<file path="config.mk">
export PLATFORM = asap7
export DESIGN_NAME = xge_clear_pulse_gen_flat
export DESIGN_NICKNAME = d
export VERILOG_FILES = /design/src/rtl/xge_clear_pulse_gen_if.sv /design/src/rtl/xge_clear_pulse_gen.sv /design/src/flat_wrapper.sv
export SDC_FILE = /design/constraint.sdc
export NUM_CORES = 1
export LEC_CHECK = 0
export BUFFER_PORTS_ARGS = -buffer_cell BUFx4_ASAP7_75t_R
export CAP_MARGIN = 25
export CORE_UTILIZATION = 52
export CORNER = BC
export CTS_CLUSTER_DIAMETER = 10
export DETAILED_ROUTE_END_ITERATION = 7
export PLACE_DENSITY = 0.72
export RECOVER_POWER = 100
export SYNTH_ARGS = -nofsm -noshare
export SYNTH_HDL_FRONTEND = slang
export SYNTH_SLANG_ARGS = --single-unit
</file>
<file path="constraint.sdc">
# times in ps, capacitances in fF
create_clock -name clk -period 320 [get_ports clk]
set_input_delay 16 -clock clk [delete_from_list [all_inputs] [get_ports clk]]
set_output_delay 16 -clock clk [all_outputs]
set_load 5 [all_outputs]
</file>
<file path="src/rtl/xge_clear_pulse_gen_if.sv">
// Button-conditioning bus: raw pins in, debounced level, clear strobes and debug counters out.
// No valid/ready: clear_pulse is a fire-and-forget strobe that the XGbE core must accept in full.
interface xge_clear_pulse_gen_if #(
    parameter int N_SW = 4
);
    logic [N_SW-1:0]   sw_raw;
    logic [N_SW-1:0]   sw_level;
    logic [N_SW-1:0]   clear_pulse;
    logic [N_SW*8-1:0] press_count;

    modport master (output sw_raw, input sw_level, clear_pulse, press_count);
    modport slave  (input sw_raw, output sw_level, clear_pulse, press_count);
endinterface

</file>
<file path="src/rtl/xge_clear_pulse_gen.sv">
// Per-button synchronise, debounce and fixed-width clear-pulse generation for the XGbE
// status-clear inputs, with debounced level and saturating press counters for debug.
module xge_clear_pulse_gen #(
    parameter int N_SW            = 4,
    parameter int DEBOUNCE_CYCLES = 1_000_000,
    parameter int PULSE_CYCLES    = 16,
    parameter bit SW_ACTIVE_LOW   = 1'b1
) (
    input  logic                   clk,
    input  logic                   rstn,
    xge_clear_pulse_gen_if.slave   bus,
    output logic [N_SW-1:0]        pulse_state
);
    localparam int CW  = $clog2(DEBOUNCE_CYCLES);
    localparam int PCW = (PULSE_CYCLES > 1) ? $clog2(PULSE_CYCLES) : 1;
    localparam logic [CW-1:0]  DB_LAST  = CW'(DEBOUNCE_CYCLES - 1);
    localparam logic [PCW-1:0] P_LAST   = PCW'(PULSE_CYCLES - 1);
    localparam logic           RELEASED = SW_ACTIVE_LOW;

    typedef enum logic {
        IDLE   = 1'b0,
        ACTIVE = 1'b1
    } state_t;

    logic [N_SW-1:0]   sync1;
    logic [N_SW-1:0]   sync2;
    logic [N_SW-1:0]   synced;
    logic [N_SW-1:0]   level_v;
    logic [N_SW-1:0]   pulse_v;
    logic [N_SW*8-1:0] count_v;

    always_ff @(posedge clk or negedge rstn) begin
        if (!rstn) begin
            sync1 <= {N_SW{RELEASED}};
            sync2 <= {N_SW{RELEASED}};
        end else begin
            sync1 <= bus.sw_raw;
            sync2 <= sync1;
        end
    end

    // Normalise polarity once, after the synchroniser: 1 = pressed from here on.
    assign synced = SW_ACTIVE_LOW ? ~sync2 : sync2;

    for (genvar i = 0; i < N_SW; i++) begin : g_ch
        logic [CW-1:0]  db_cnt;
        logic           stable;
        logic           accept;
        logic           press;
        state_t         state;
        state_t         state_nxt;
        logic [PCW-1:0] p_cnt;
        logic [PCW-1:0] p_cnt_nxt;
        logic [7:0]     count;

        assign accept = (synced[i] != stable) && (db_cnt == DB_LAST);
        assign press  = accept && synced[i];

        always_ff @(posedge clk or negedge rstn) begin
            if (!rstn) begin
                db_cnt <= '0;
                stable <= 1'b0;
            end else if (synced[i] == stable) begin
                db_cnt <= '0;
            end else if (db_cnt == DB_LAST) begin
                stable <= synced[i];
                db_cnt <= '0;
            end else begin
                db_cnt <= db_cnt + 1'b1;
            end
        end

        always_ff @(posedge clk or negedge rstn) begin
            if (!rstn) begin
                state <= IDLE;
                p_cnt <= '0;
            end else begin
                state <= state_nxt;
                p_cnt <= p_cnt_nxt;
            end
        end

        // A press in either state (re)loads the full width; nothing is queued.
        always_comb begin
            state_nxt = state;
            p_cnt_nxt = p_cnt;
            case (state)
                IDLE: begin
                    if (press) begin
                        state_nxt = ACTIVE;
                        p_cnt_nxt = P_LAST;
                    end
                end
                ACTIVE: begin
                    if (press) begin
                        p_cnt_nxt = P_LAST;
                    end else if (p_cnt == '0) begin
                        state_nxt = IDLE;
                    end else begin
                        p_cnt_nxt = p_cnt - 1'b1;
                    end
                end
                default: begin
                    state_nxt = IDLE;
                    p_cnt_nxt = '0;
                end
            endcase
        end

        always_ff @(posedge clk or negedge rstn) begin
            if (!rstn) begin
                count <= '0;
            end else if (press && (count != 8'hFF)) begin
                count <= count + 8'd1;
            end
        end

        assign level_v[i]        = stable;
        assign pulse_v[i]        = (state == ACTIVE);
        assign pulse_state[i]    = (state == ACTIVE);
        assign count_v[8*i +: 8] = count;
    end

    assign bus.sw_level    = level_v;
    assign bus.clear_pulse = pulse_v;
    assign bus.press_count = count_v;

endmodule

</file>
<file path="src/flat_wrapper.sv">
// flat-port wrapper written by rule: the top's interface ports become plain ports
module xge_clear_pulse_gen_flat 
#(
    parameter int N_SW            = 4,
    parameter int DEBOUNCE_CYCLES = 1_000_000,
    parameter int PULSE_CYCLES    = 16,
    parameter bit SW_ACTIVE_LOW   = 1'b1
)
  (clk, rstn, pulse_state, bus_sw_raw, bus_sw_level, bus_clear_pulse, bus_press_count);
  xge_clear_pulse_gen_if #(.N_SW(N_SW)) bus_i ();
  input  logic clk;
  input  logic rstn;
  output logic [N_SW-1:0] pulse_state;
  input wire logic [$bits(bus_i.sw_raw)-1:0] bus_sw_raw;
  output wire logic [$bits(bus_i.sw_level)-1:0] bus_sw_level;
  output wire logic [$bits(bus_i.clear_pulse)-1:0] bus_clear_pulse;
  output wire logic [$bits(bus_i.press_count)-1:0] bus_press_count;
  assign bus_i.sw_raw = bus_sw_raw;
  assign bus_sw_level = bus_i.sw_level;
  assign bus_clear_pulse = bus_i.clear_pulse;
  assign bus_press_count = bus_i.press_count;
  xge_clear_pulse_gen #(.N_SW(N_SW), .DEBOUNCE_CYCLES(DEBOUNCE_CYCLES), .PULSE_CYCLES(PULSE_CYCLES), .SW_ACTIVE_LOW(SW_ACTIVE_LOW)) u_core (.clk(clk), .rstn(rstn), .bus(bus_i), .pulse_state(pulse_state));
endmodule
</file>
==> metrics.md, run 1 <==
| Metric | Value |
|---|---|
| Period utilization | 0.864 |
| Fmax | 3620 MHz |
| RSZ-0062 raised after global routing | no |
| Layout cell share with drive strength beyond 1 | 0.245 |
| Maximum vdd drop | 0.00342 V |
| Crit Path Category | reg2reg |
| Final Power | 1120 uW |
| Gr ovfl total | 0 |
| Period minus WS final | 277 ps |
| Crit path max fanout | 9 |
| Leak | 0.0558 uW |
| Crit path required time | 367 ps |
| CTS tree | done |
| Post-DRT Antenna Nets | 0 |
| Setup TNS | 0 ps |
| Core footprint | 191 um^2 |
| WL per Instance | 1.71 um |
| Routability cong. | 0.581 |
| Startpoint Class | flip-flop |
| Slack of the critical path | 43.4 ps |
| Post-route DRC | 0 |
| Finish-stage setup viols | 0 |
| Number of global-route vias before repair | 6,107 |
| Num CTS Buffers | 17 |
| Fillcell total | 977 |
| Row Count | 51 |
| Clock buffer depth | 2 |
| Full die area | 253 um^2 |
| Die Span Y | 15.9 um |
| Post-DP HPWL | 1.18 mm |
| Multi-input gate area | 41.1 um^2 |
| Crit path DAT | 323 ps |
| Max_slew headroom | 0.464 |
| First-pass GRT wire length | 2.79 mm |
| Distinct cells, synth | 27 |
| H-tree Lvls | 4 |
| Gate Count Post-Synth | 651 |
| # diodes | 0 |
| Worst Hold Class | in2reg |
| P per Cell Area | 9310 nW/um^2 |
| Clock Tree Root | BUFx4 |
| Flops & latches, synth | 144 |
| MaxCap Viol Count | 0 |
| Avg Synthesized Cell Area | 0.154 um^2 |
| Clock skew | 3.83 ps |
| Pins Over Slew Limit | 0 |
| Worst Setup End Kind | flip-flop |
| Seq/Total Area, Yosys | 0.543 |
| M4 WL post-DR | 140 um |
| CTS Sinks | 144 |
| Synth-to-Final Area Change | 19.5% |
| I/O Buffers | 49 |
| Final Hold Fails | 0 |
| Tightest Pin Transition | 172 ps |
| Pre-antenna DRT Iters | 2 |
| Largest net degree at the start of global routing | 50 |
| Nets | 873 |
| GRT Total Usage | 0.0846 |
| Status | complete, no violations |
| I/O Pins | 50 |
| Syn. warnings | 1 |
| M3 wire len | 866 um |
| DR vias/cell | 6.69 |
| Die W | 15.9 um |
| Storage cell area | 54.6 um^2 |
| Worst-Skew Late Latency | 62 ps |
| Clock slew at reported path FFs | 12 ps |
| Wl on M2 | 627 um |
| Detailed Route WL | 1.68 mm |
| Routed vias | 6,570 |
| Iteration-0 DRC Markers | 191 |
| Syn Std Cell Area | 101 um^2 |
| Setup WS pre-CTS | 48.1 ps |
| Initial Utilization | 0.526 |
## synthesized netlist by cell type
master       count  area share
NOR3x1           2      0.0032
OR5x1           19       0.022
AND2x4           1      0.0014
XNOR2x1          1      0.0017
AO21x1          10      0.0087
NAND3x1          1      0.0016
DFFASRHQNx1    144        0.54
TIEHIx1          1     0.00043
AND2x2          22       0.019
AOI21x1          2      0.0023
AND4x1           2      0.0020
INVx1           72       0.031
OR2x2           28       0.024
OR4x1           28       0.028
BUFx2           20       0.014
OA21x2          13       0.013
XOR2x2          12       0.019
AND3x1          71       0.062
AND5x1           1      0.0012
OAI21x1         20       0.023
BUFx3            3      0.0026
XNOR2x2         24       0.038
OR3x1           53       0.046
NAND2x1         83       0.072
AOI22x1          1      0.0014
NOR2x1          10      0.0087
OA211x2          7      0.0081
## worst paths after layout
path                       cells after the start                         to  slack, ps                startpoint
max in group asynchronous                      6   u_core.g_ch[3].db_cnt[1]        199                      rstn
min in group asynchronous                      5   u_core.g_ch[2].db_cnt[4]         14                      rstn
setup reg to reg                               6  u_core.g_ch[3].db_cnt[19]         43  u_core.g_ch[3].db_cnt[0]
hold reg to reg                                1            u_core.sync2[1]         31           u_core.sync1[1]
hold / removal                                 5            u_core.sync1[2]          6             bus_sw_raw[2]
setup / recovery                               6  u_core.g_ch[3].db_cnt[19]         43  u_core.g_ch[3].db_cnt[0]
## cells in the final DEF, fill, tap and decap left out, types with 3 or more instances in the layout
master | synthesis | layout
OA21x2 | 13 | 13
INVx4 | 0 | 3
XNOR2x2 | 24 | 24
OR5x1 | 19 | 19
BUFx10 | 0 | 16
OA211x2 | 7 | 7
BUFx12 | 0 | 3
BUFx4 | 0 | 49
DFFASRHQNx1 | 144 | 144
OR3x1 | 53 | 53
BUFx2 | 20 | 29
AND2x2 | 22 | 22
XOR2x2 | 12 | 12
AND3x1 | 71 | 71
INVx3 | 0 | 7
TIEHIx1 | 1 | 144
OAI21x1 | 20 | 20
NOR2x1 | 10 | 10
OR4x1 | 28 | 28
AO21x1 | 10 | 10
INVx1 | 72 | 72
OR2x2 | 28 | 28
NAND2x1 | 83 | 83
## kinds of logic after synthesis
family                 count (synthesis)  synth area share
AND/OR/NAND/NOR                      321             0.292
flip-flops                           144             0.543
buffers and inverters                 95            0.0484
AO/OA/AOI/OAI                         53            0.0570
XOR/XNOR                              37            0.0592
other                                  1          0.000435
## critical path: stages, from the launching register on
cell	delay (ps)
DFFASRHQNx1	54
OR5x1	47
OR5x1	56
OR5x1	48
OR3x1	27
NAND2x1	8
OA211x2	20
## registers in the layout, summed over array words and instances, names as in the netlist
signal              cells
u_core.g_ch.db_cnt     80
u_core.g_ch.count      32
u_core.g_ch.p_cnt      16
u_core.g_ch.stable      4
u_core.g_ch.state       4
u_core.sync1            4
u_core.sync2            4
## cell type report
| type | count | share of cell area |
|---|---|---|
| timing repair buffer | 77 | 0.0584 |
| clock inverter | 12 | 0.00813 |
| sequential | 144 | 0.454 |
| clock buffer | 20 | 0.0339 |
| multi-input combinational | 411 | 0.342 |
| inverter | 72 | 0.0262 |
| tap | 102 | 0.0248 |
| tie | 144 | 0.0524 |
## stage by stage
stage	area [um^2]	std cells	util	hold WS [ps]
2_1_floorplan	107	794	-	-9.79
3_3_place_gp	114	928	0.595	22.3
3_5_place_dp	114	928	0.595	22.3
4_1_cts	120	982	0.630	2.26
5_1_grt	120	982	0.629	2.47
6_report	120	982	0.629	5.61
## metal layers
layer | global-route usage | part of all wire | up-vias
M1 | - | - | 2462
M2 | 0.196 | 0.37 | 3719
M3 | 0.174 | 0.52 | 336
M4 | 0.0219 | 0.083 | 53
M5 | 0.0239 | 0.027 | 0
M6 | 0 | 0 | 0
M7 | 0 | 0 | -
## timing repair
action / in CTS / in global routing
gates resized for setup: 0 / 0
endpoints found under the setup margin: 0 / 0
hold buffers: 22 / 0
setup buffers: 0 / 0
endpoints found under the hold margin: 66 / 0
## where the power goes
group	switching (uW)	total (uW)	internal, uW
Clock	282	660	378
Sequential	7.77	398	390
Combinational	42.0	60.6	18.6
No activity file was read; power rests on OpenSTA's default activity.
==> inputs of run 2 (changes only) <==
--- a/config.mk
+++ b/config.mk
@@ -13,6 +13,7 @@
 export DETAILED_ROUTE_END_ITERATION = 7
 export PLACE_DENSITY = 0.72
 export RECOVER_POWER = 100
+export REMOVE_ABC_BUFFERS = 1
 export SYNTH_ARGS = -nofsm -noshare
 export SYNTH_HDL_FRONTEND = slang
 export SYNTH_SLANG_ARGS = --single-unit
==> metrics.md, run 2 (synthesized netlist as in run 1, its figures left out) <==
| Metric | Value |
|---|---|
| Crit Path Category | reg2reg |
| Die W | 15.9 um |
| Fillcell total | 975 |
| Leak | 0.0560 uW |
| Routability cong. | 0.542 |
| Number of flip-flops in the largest register | 80 |
| Die Span Y | 15.9 um |
| Tightest Pin Transition | 195 ps |
| Post-DRT Antenna Nets | 0 |
| Initial Utilization | 0.526 |
| Post-DP HPWL | 1.13 mm |
| Routed vias | 6,414 |
| Number of global-route vias before repair | 6,186 |
| CP most frequent cell | OR5x1 |
| Clock skew | 4.27 ps |
| Fmax | 3610 MHz |
| Stages on the worst setup path | 6 |
| Area after DPL | 114 um^2 |
| Row Count | 51 |
| Detailed Route WL | 1.61 mm |
| Final Power | 1150 uW |
| Largest net degree at the start of global routing | 48 |
| Pre-antenna DRT Iters | 4 |
| Setup Buffers After CTS | 0 |
| Nets | 871 |
| RR Endpoint | u_core.g_ch[3].db_cnt[19] |
| Layout cell share with drive strength beyond 1 | 0.244 |
| Most frequent cells in the layout | 144 x DFFASRHQNx1, 144 x TIEHIx1, 83 x NAND2x1 |
| Crit path DAT | 324 ps |
| WL per Instance | 1.65 um |
| Largest registers | u_core.g_ch.db_cnt x80, u_core.g_ch.count x32, u_core.g_ch.p_cnt x16 |
| MaxCap Viol Count | 0 |
| Num CTS Buffers | 17 |
| Delay-heaviest family, CP | simple AND/OR/NAND/NOR gates |
| Slack of the worst reg-to-reg path | 43 ps |
| Clock slew at reported path FFs | 13 ps |
| Finish-stage setup viols | 0 |
| I/O Buffers | 49 |
| Post-route DRC | 0 |
| Startpoint Class | flip-flop |
| Maximum vdd drop | 0.00423 V |
| Design area | 120 um^2 |
| Worst Hold Class | in2reg |
| Crit path buf inv count | 0 |
| Crit path max fanout | 9 |
| Reg with most FFs | u_core.g_ch.db_cnt |
| Worst reg2reg path depth | 6 |
| RSZ-0062 raised after global routing | no |
| CTS Sinks | 144 |
| Full die area | 253 um^2 |
| Pins Over Slew Limit | 0 |
| Core footprint | 191 um^2 |
| First-pass GRT wire length | 2.78 mm |
| Worst setup path start | u_core.g_ch[3].db_cnt[0] |
| # diodes | 0 |
| P per Cell Area | 9540 nW/um^2 |
| CTS tree | done |
| Setup TNS | 0 ps |
| Status | complete, no violations |
| Crit-path slowest cell | OR5x1 |
| Clock Tree Root | BUFx4 |
| Clock buffer depth | 2 |
| Period utilization | 0.866 |
| Max_slew headroom | 0.390 |
| H-tree Lvls | 4 |
| Period minus WS final | 277 ps |
| Worst-Skew Late Latency | 62 ps |
| CP Cell Sequence | OR5x1, OR5x1, OR5x1, OR3x1, NAND2x1, OA211x2 |
| Crit path required time | 367 ps |
| Worst setup path end | u_core.g_ch[3].db_cnt[19] |
| Worst r2r src | u_core.g_ch[3].db_cnt[0] |
| I/O Pins | 50 |
| Gr ovfl total | 0 |
| Iteration-0 DRC Markers | 160 |
| Slowest stage delay, CP | 55 ps |
| Worst Setup End Kind | flip-flop |
| Final Hold Fails | 0 |
| GRT Total Usage | 0.0828 |
| DR vias/cell | 6.54 |
| Synth-to-Final Area Change | 19.6% |
## run 2: repair_timing
item,4_1_cts,5_1_grt
endpoints found under the setup margin,0,0
endpoints found under the hold margin,69,0
hold buffers,20,0
gates resized for setup,0,0
## run 2: area by class of cell
cell class	count	area [um^2]	share of cell area
Sequential cell	144	54.6	0.454
Multi-Input combinational cell	411	41.1	0.341
Tap cell	102	2.97	0.0247
Clock inverter	9	0.831	0.00691
Inverter	72	3.15	0.0262
Tie cell	144	6.30	0.0524
Timing Repair Buffer	75	6.87	0.0571
Clock buffer	23	4.49	0.0373
## run 2: metal layers
metal | share of wire | vias up | global-route usage | wire length (um)
M2 | 0.38 | 3614 | 0.184 | 612
M1 | - | 2458 | - | -
M5 | 0.023 | 0 | 0.0196 | 37
M4 | 0.076 | 45 | 0.0276 | 122
M7 | 0 | - | 0 | 0
M3 | 0.52 | 297 | 0.174 | 842
M6 | 0 | 0 | 0 | 0
## run 2: report_power, final
group,total (uW),switching [uW],internal (uW)
combinational,59.7,41.4,18.2
sequential,398,7.89,390
clock,689,282,407
total,1150,331,816
## run 2: worst min path at each step
stage | end | startpoint | cells past startpoint
finish | u_core.sync1[0] | bus_sw_raw[0] | 5
global route | u_core.sync1[0] | bus_sw_raw[0] | 5
CTS | u_core.sync1[2] | bus_sw_raw[2] | 5
detailed placement | u_core.sync1[3] | bus_sw_raw[3] | 1
global placement | u_core.sync1[3] | bus_sw_raw[3] | 1
floorplan | u_core.sync1[0] | rstn | 0
## run 2: worst reg2reg max path, delay by kind of cell, from the launching register on
family | cells | stage delay [ps]
simple gates | 5 | 189
flops | 1 | 54
compound gates | 1 | 20
## run 2: through the flow
stage                     std cells  hold slack (ps)  worst slack, ps  utilization
final                           980             4.83             43.0        0.629
after global routing            980             1.67             37.3        0.629
after CTS                       980             3.41             43.7        0.630
after detailed placement        928             22.3             46.2        0.594
after global placement          928             22.3             52.2        0.594
after floorplan                 771            -9.79             52.2            -
==> inputs of run 3 (changes only) <==
--- a/config.mk
+++ b/config.mk
@@ -5,13 +5,15 @@
 export SDC_FILE = /design/constraint.sdc
 export NUM_CORES = 1
 export LEC_CHECK = 0
+export ABC_AREA = 1
 export BUFFER_PORTS_ARGS = -buffer_cell BUFx4_ASAP7_75t_R
 export CAP_MARGIN = 25
 export CORE_UTILIZATION = 52
 export CORNER = BC
+export CTS_BUF_LIST = BUFx16f_ASAP7_75t_R
 export CTS_CLUSTER_DIAMETER = 10
 export DETAILED_ROUTE_END_ITERATION = 7
-export PLACE_DENSITY = 0.72
+export PLACE_DENSITY = 0.71
 export RECOVER_POWER = 100
 export REMOVE_ABC_BUFFERS = 1
 export SYNTH_ARGS = -nofsm -noshare
==> metrics.md, run 3 <==
| Metric | Value |
|---|---|
| Crit Path Category | reg2reg |
| Clock slew at reported path FFs | 13 ps |
| Avg Synthesized Cell Area | 0.143 um^2 |
| Status | complete, no violations |
| Worst-Skew Late Latency | 48 ps |
| Syn Std Cell Area | 128 um^2 |
| Period minus WS final | 229 ps |
| Most numerous cell in the Yosys netlist | DFFASRHQNx1 |
| Worst Setup End Kind | flip-flop |
| Util after Layout | 0.609 |
| Post-route DRC | 0 |
| # diodes | 0 |
| Post-DP HPWL | 1.41 mm |
| First-pass GRT wire length | 3.27 mm |
| Routability cong. | 0.516 |
| GRT Total Usage | 0.0763 |
| Distinct cells, synth | 34 |
| M3 wire len | 979 um |
| Nets | 1,102 |
| Full die area | 312 um^2 |
| Initial Utilization | 0.532 |
| I/O Pins | 50 |
| Final Hold Fails | 0 |
| Area after DPL | 141 um^2 |
| DR vias/cell | 6.23 |
| Maximum vdd drop | 0.00785 V |
| Finish-stage setup viols | 0 |
| Synth top area share | 0.427 |
| Syn. warnings | 1 |
| Number of global-route vias before repair | 7,280 |
| Slack of the worst reg-to-reg path | 91 ps |
| Crit path DAT | 259 ps |
| Number of flip-flops in the largest register | 80 |
| Detailed Route WL | 1.88 mm |
| WL per Instance | 1.54 um |
| Post-synth top cells | 144 x DFFASRHQNx1, 117 x INVx1, 117 x NAND2x1, 95 x NOR2x1, 56 x AND3x1 |
| Largest net degree at the start of global routing | 79 |
| M4 WL post-DR | 86 um |
| Tightest Pin Transition | 282 ps |
| CTS tree | done |
| Worst Hold Class | in2reg |
| Reg with most FFs | u_core.g_ch.db_cnt |
| Routed vias | 7,610 |
| P per Cell Area | 8820 nW/um^2 |
| Core footprint | 240 um^2 |
| Hold_buf cts | 12 |
| Num CTS Buffers | 17 |
| Die Span Y | 17.7 um |
| Pre-antenna DRT Iters | 4 |
| Post-DRT Antenna Nets | 0 |
| Die W | 17.7 um |
| Gate Count Post-Synth | 892 |
| Gr ovfl total | 0 |
| Fmax | 4370 MHz |
| Synth-to-Final Area Change | 14.5% |
| Cts repair resizes | 0 |
| Period utilization | 0.715 |
| I/O Buffers | 49 |
| Startpoint Class | flip-flop |
| Post-synth ARST share | 1.00 |
| CTS Sinks | 144 |
| Pins Over Slew Limit | 0 |
| Crit path max fanout | 11 |
| Clock skew | 5.47 ps |
| Crit path required time | 350 ps |
| Max_slew headroom | 0.120 |
| Design area | 146 um^2 |
| Setup WS pre-CTS | 120 ps |
| MaxCap Viol Count | 0 |
| Layout cell share with drive strength beyond 1 | 0.212 |
| Flops & latches, synth | 144 |
| Iteration-0 DRC Markers | 105 |
| Clock buffer depth | 2 |
| Largest area contributor in the netlist | DFFASRHQNx1 |
| H-tree Lvls | 4 |
| Final Power | 1290 uW |
| Leak | 0.0720 uW |
| RSZ-0062 raised after global routing | no |
| Main synth FF type | DFFASRHQNx1 |
| Seq/Total Area, Yosys | 0.427 |
| Wl on M2 | 779 um |
| Largest registers | u_core.g_ch.db_cnt x80, u_core.g_ch.count x32, u_core.g_ch.p_cnt x16 |
| Row Count | 57 |
| Most frequent cells in the layout | 144 x DFFASRHQNx1, 144 x TIEHIx1, 130 x INVx1 |
| Fillcell total | 1,240 |
| Setup TNS | 0 ps |
| Synth area leaders | DFFASRHQNx1 43%, NAND2x1 8.0%, NOR2x1 6.5%, OAI21x1 5.0%, NAND3x1 4.4% |
| Setup Buffers After CTS | 0 |
| Slack of the critical path | 91.1 ps |
| Clock Tree Root | BUFx16f |
## run 3: cell types whose count changed in the layout (fill, tap and decap cells not counted), moves of 35 or more
cell and change:
NAND3x1 +39, NOR2x1 +91, OR3x1 -52, INVx1 +58
OAI21x1 +35, NAND2x1 +44
## run 3: layout make-up
| type | count | area [um^2] | share of cell area |
|---|---|---|---|
| clock buffers | 17 | 5.45 | 0.0373 |
| multi-input cells | 587 | 63.0 | 0.431 |
| tie cells | 144 | 6.30 | 0.0430 |
| flip-flops and latches | 144 | 54.6 | 0.373 |
| inverters | 137 | 6.18 | 0.0422 |
| clock inverters | 14 | 1.31 | 0.00897 |
| repair buffers | 65 | 6.14 | 0.0419 |
| well taps | 114 | 3.32 | 0.0227 |
## run 3: per-stage QoR
step                      std cells  hold WS, ps
final                          1222         6.73
after global routing           1222         5.57
after CTS                      1222       0.0239
after detailed placement       1179         22.3
after global placement         1179         22.3
after floorplan                1012        -9.79
## run 3: layer usage
metal,vias to the layer above,global-route usage,part of all wire
M7,-,0,0
M6,0,0,0
M5,0,0.0192,0.020
M4,45,0.0157,0.046
M3,230,0.157,0.52
M2,4291,0.181,0.41
M1,3044,-,-
## run 3: where the power goes
group | switching [uW] | internal [uW]
combinational | 47.2 | 15.8
clock | 326 | 506
sequential | 6.28 | 391
## run 3: cell families (layout without fill, tap and decap cells)
group / count (synthesis) / after routing / share of synthesized area
buf+inv: 160 / 233 / 0.0647
flops: 144 / 144 / 0.427
other cells: 1 / 144 / 0.000342
simple gates: 433 / 433 / 0.362
xor+xnor: 37 / 37 / 0.0466
compound gates: 117 / 117 / 0.0989
## run 3: final timing paths
kind                                          startpoint                         to  cells past startpoint
worst max-delay path            u_core.g_ch[0].db_cnt[9]    u_core.g_ch[0].count[5]                      8
worst min-delay path                       bus_sw_raw[3]            u_core.sync1[3]                      4
worst max register to register  u_core.g_ch[0].db_cnt[9]    u_core.g_ch[0].count[5]                      8
worst min register to register           u_core.sync1[1]            u_core.sync2[1]                      1
max in group asynchronous                           rstn  u_core.g_ch[2].db_cnt[15]                      2
min in group asynchronous                           rstn    u_core.g_ch[0].count[3]                      1
## run 3: critical path, stage by stage, from the launching register on
cell and delay [ps]:
DFFASRHQNx1 52, INVx1 18, NAND2x1 12, NOR2x1 10, NAND2x1 11, NOR3x1 26, NAND2x1 56, OAI21x1 16
OAI21x1 8
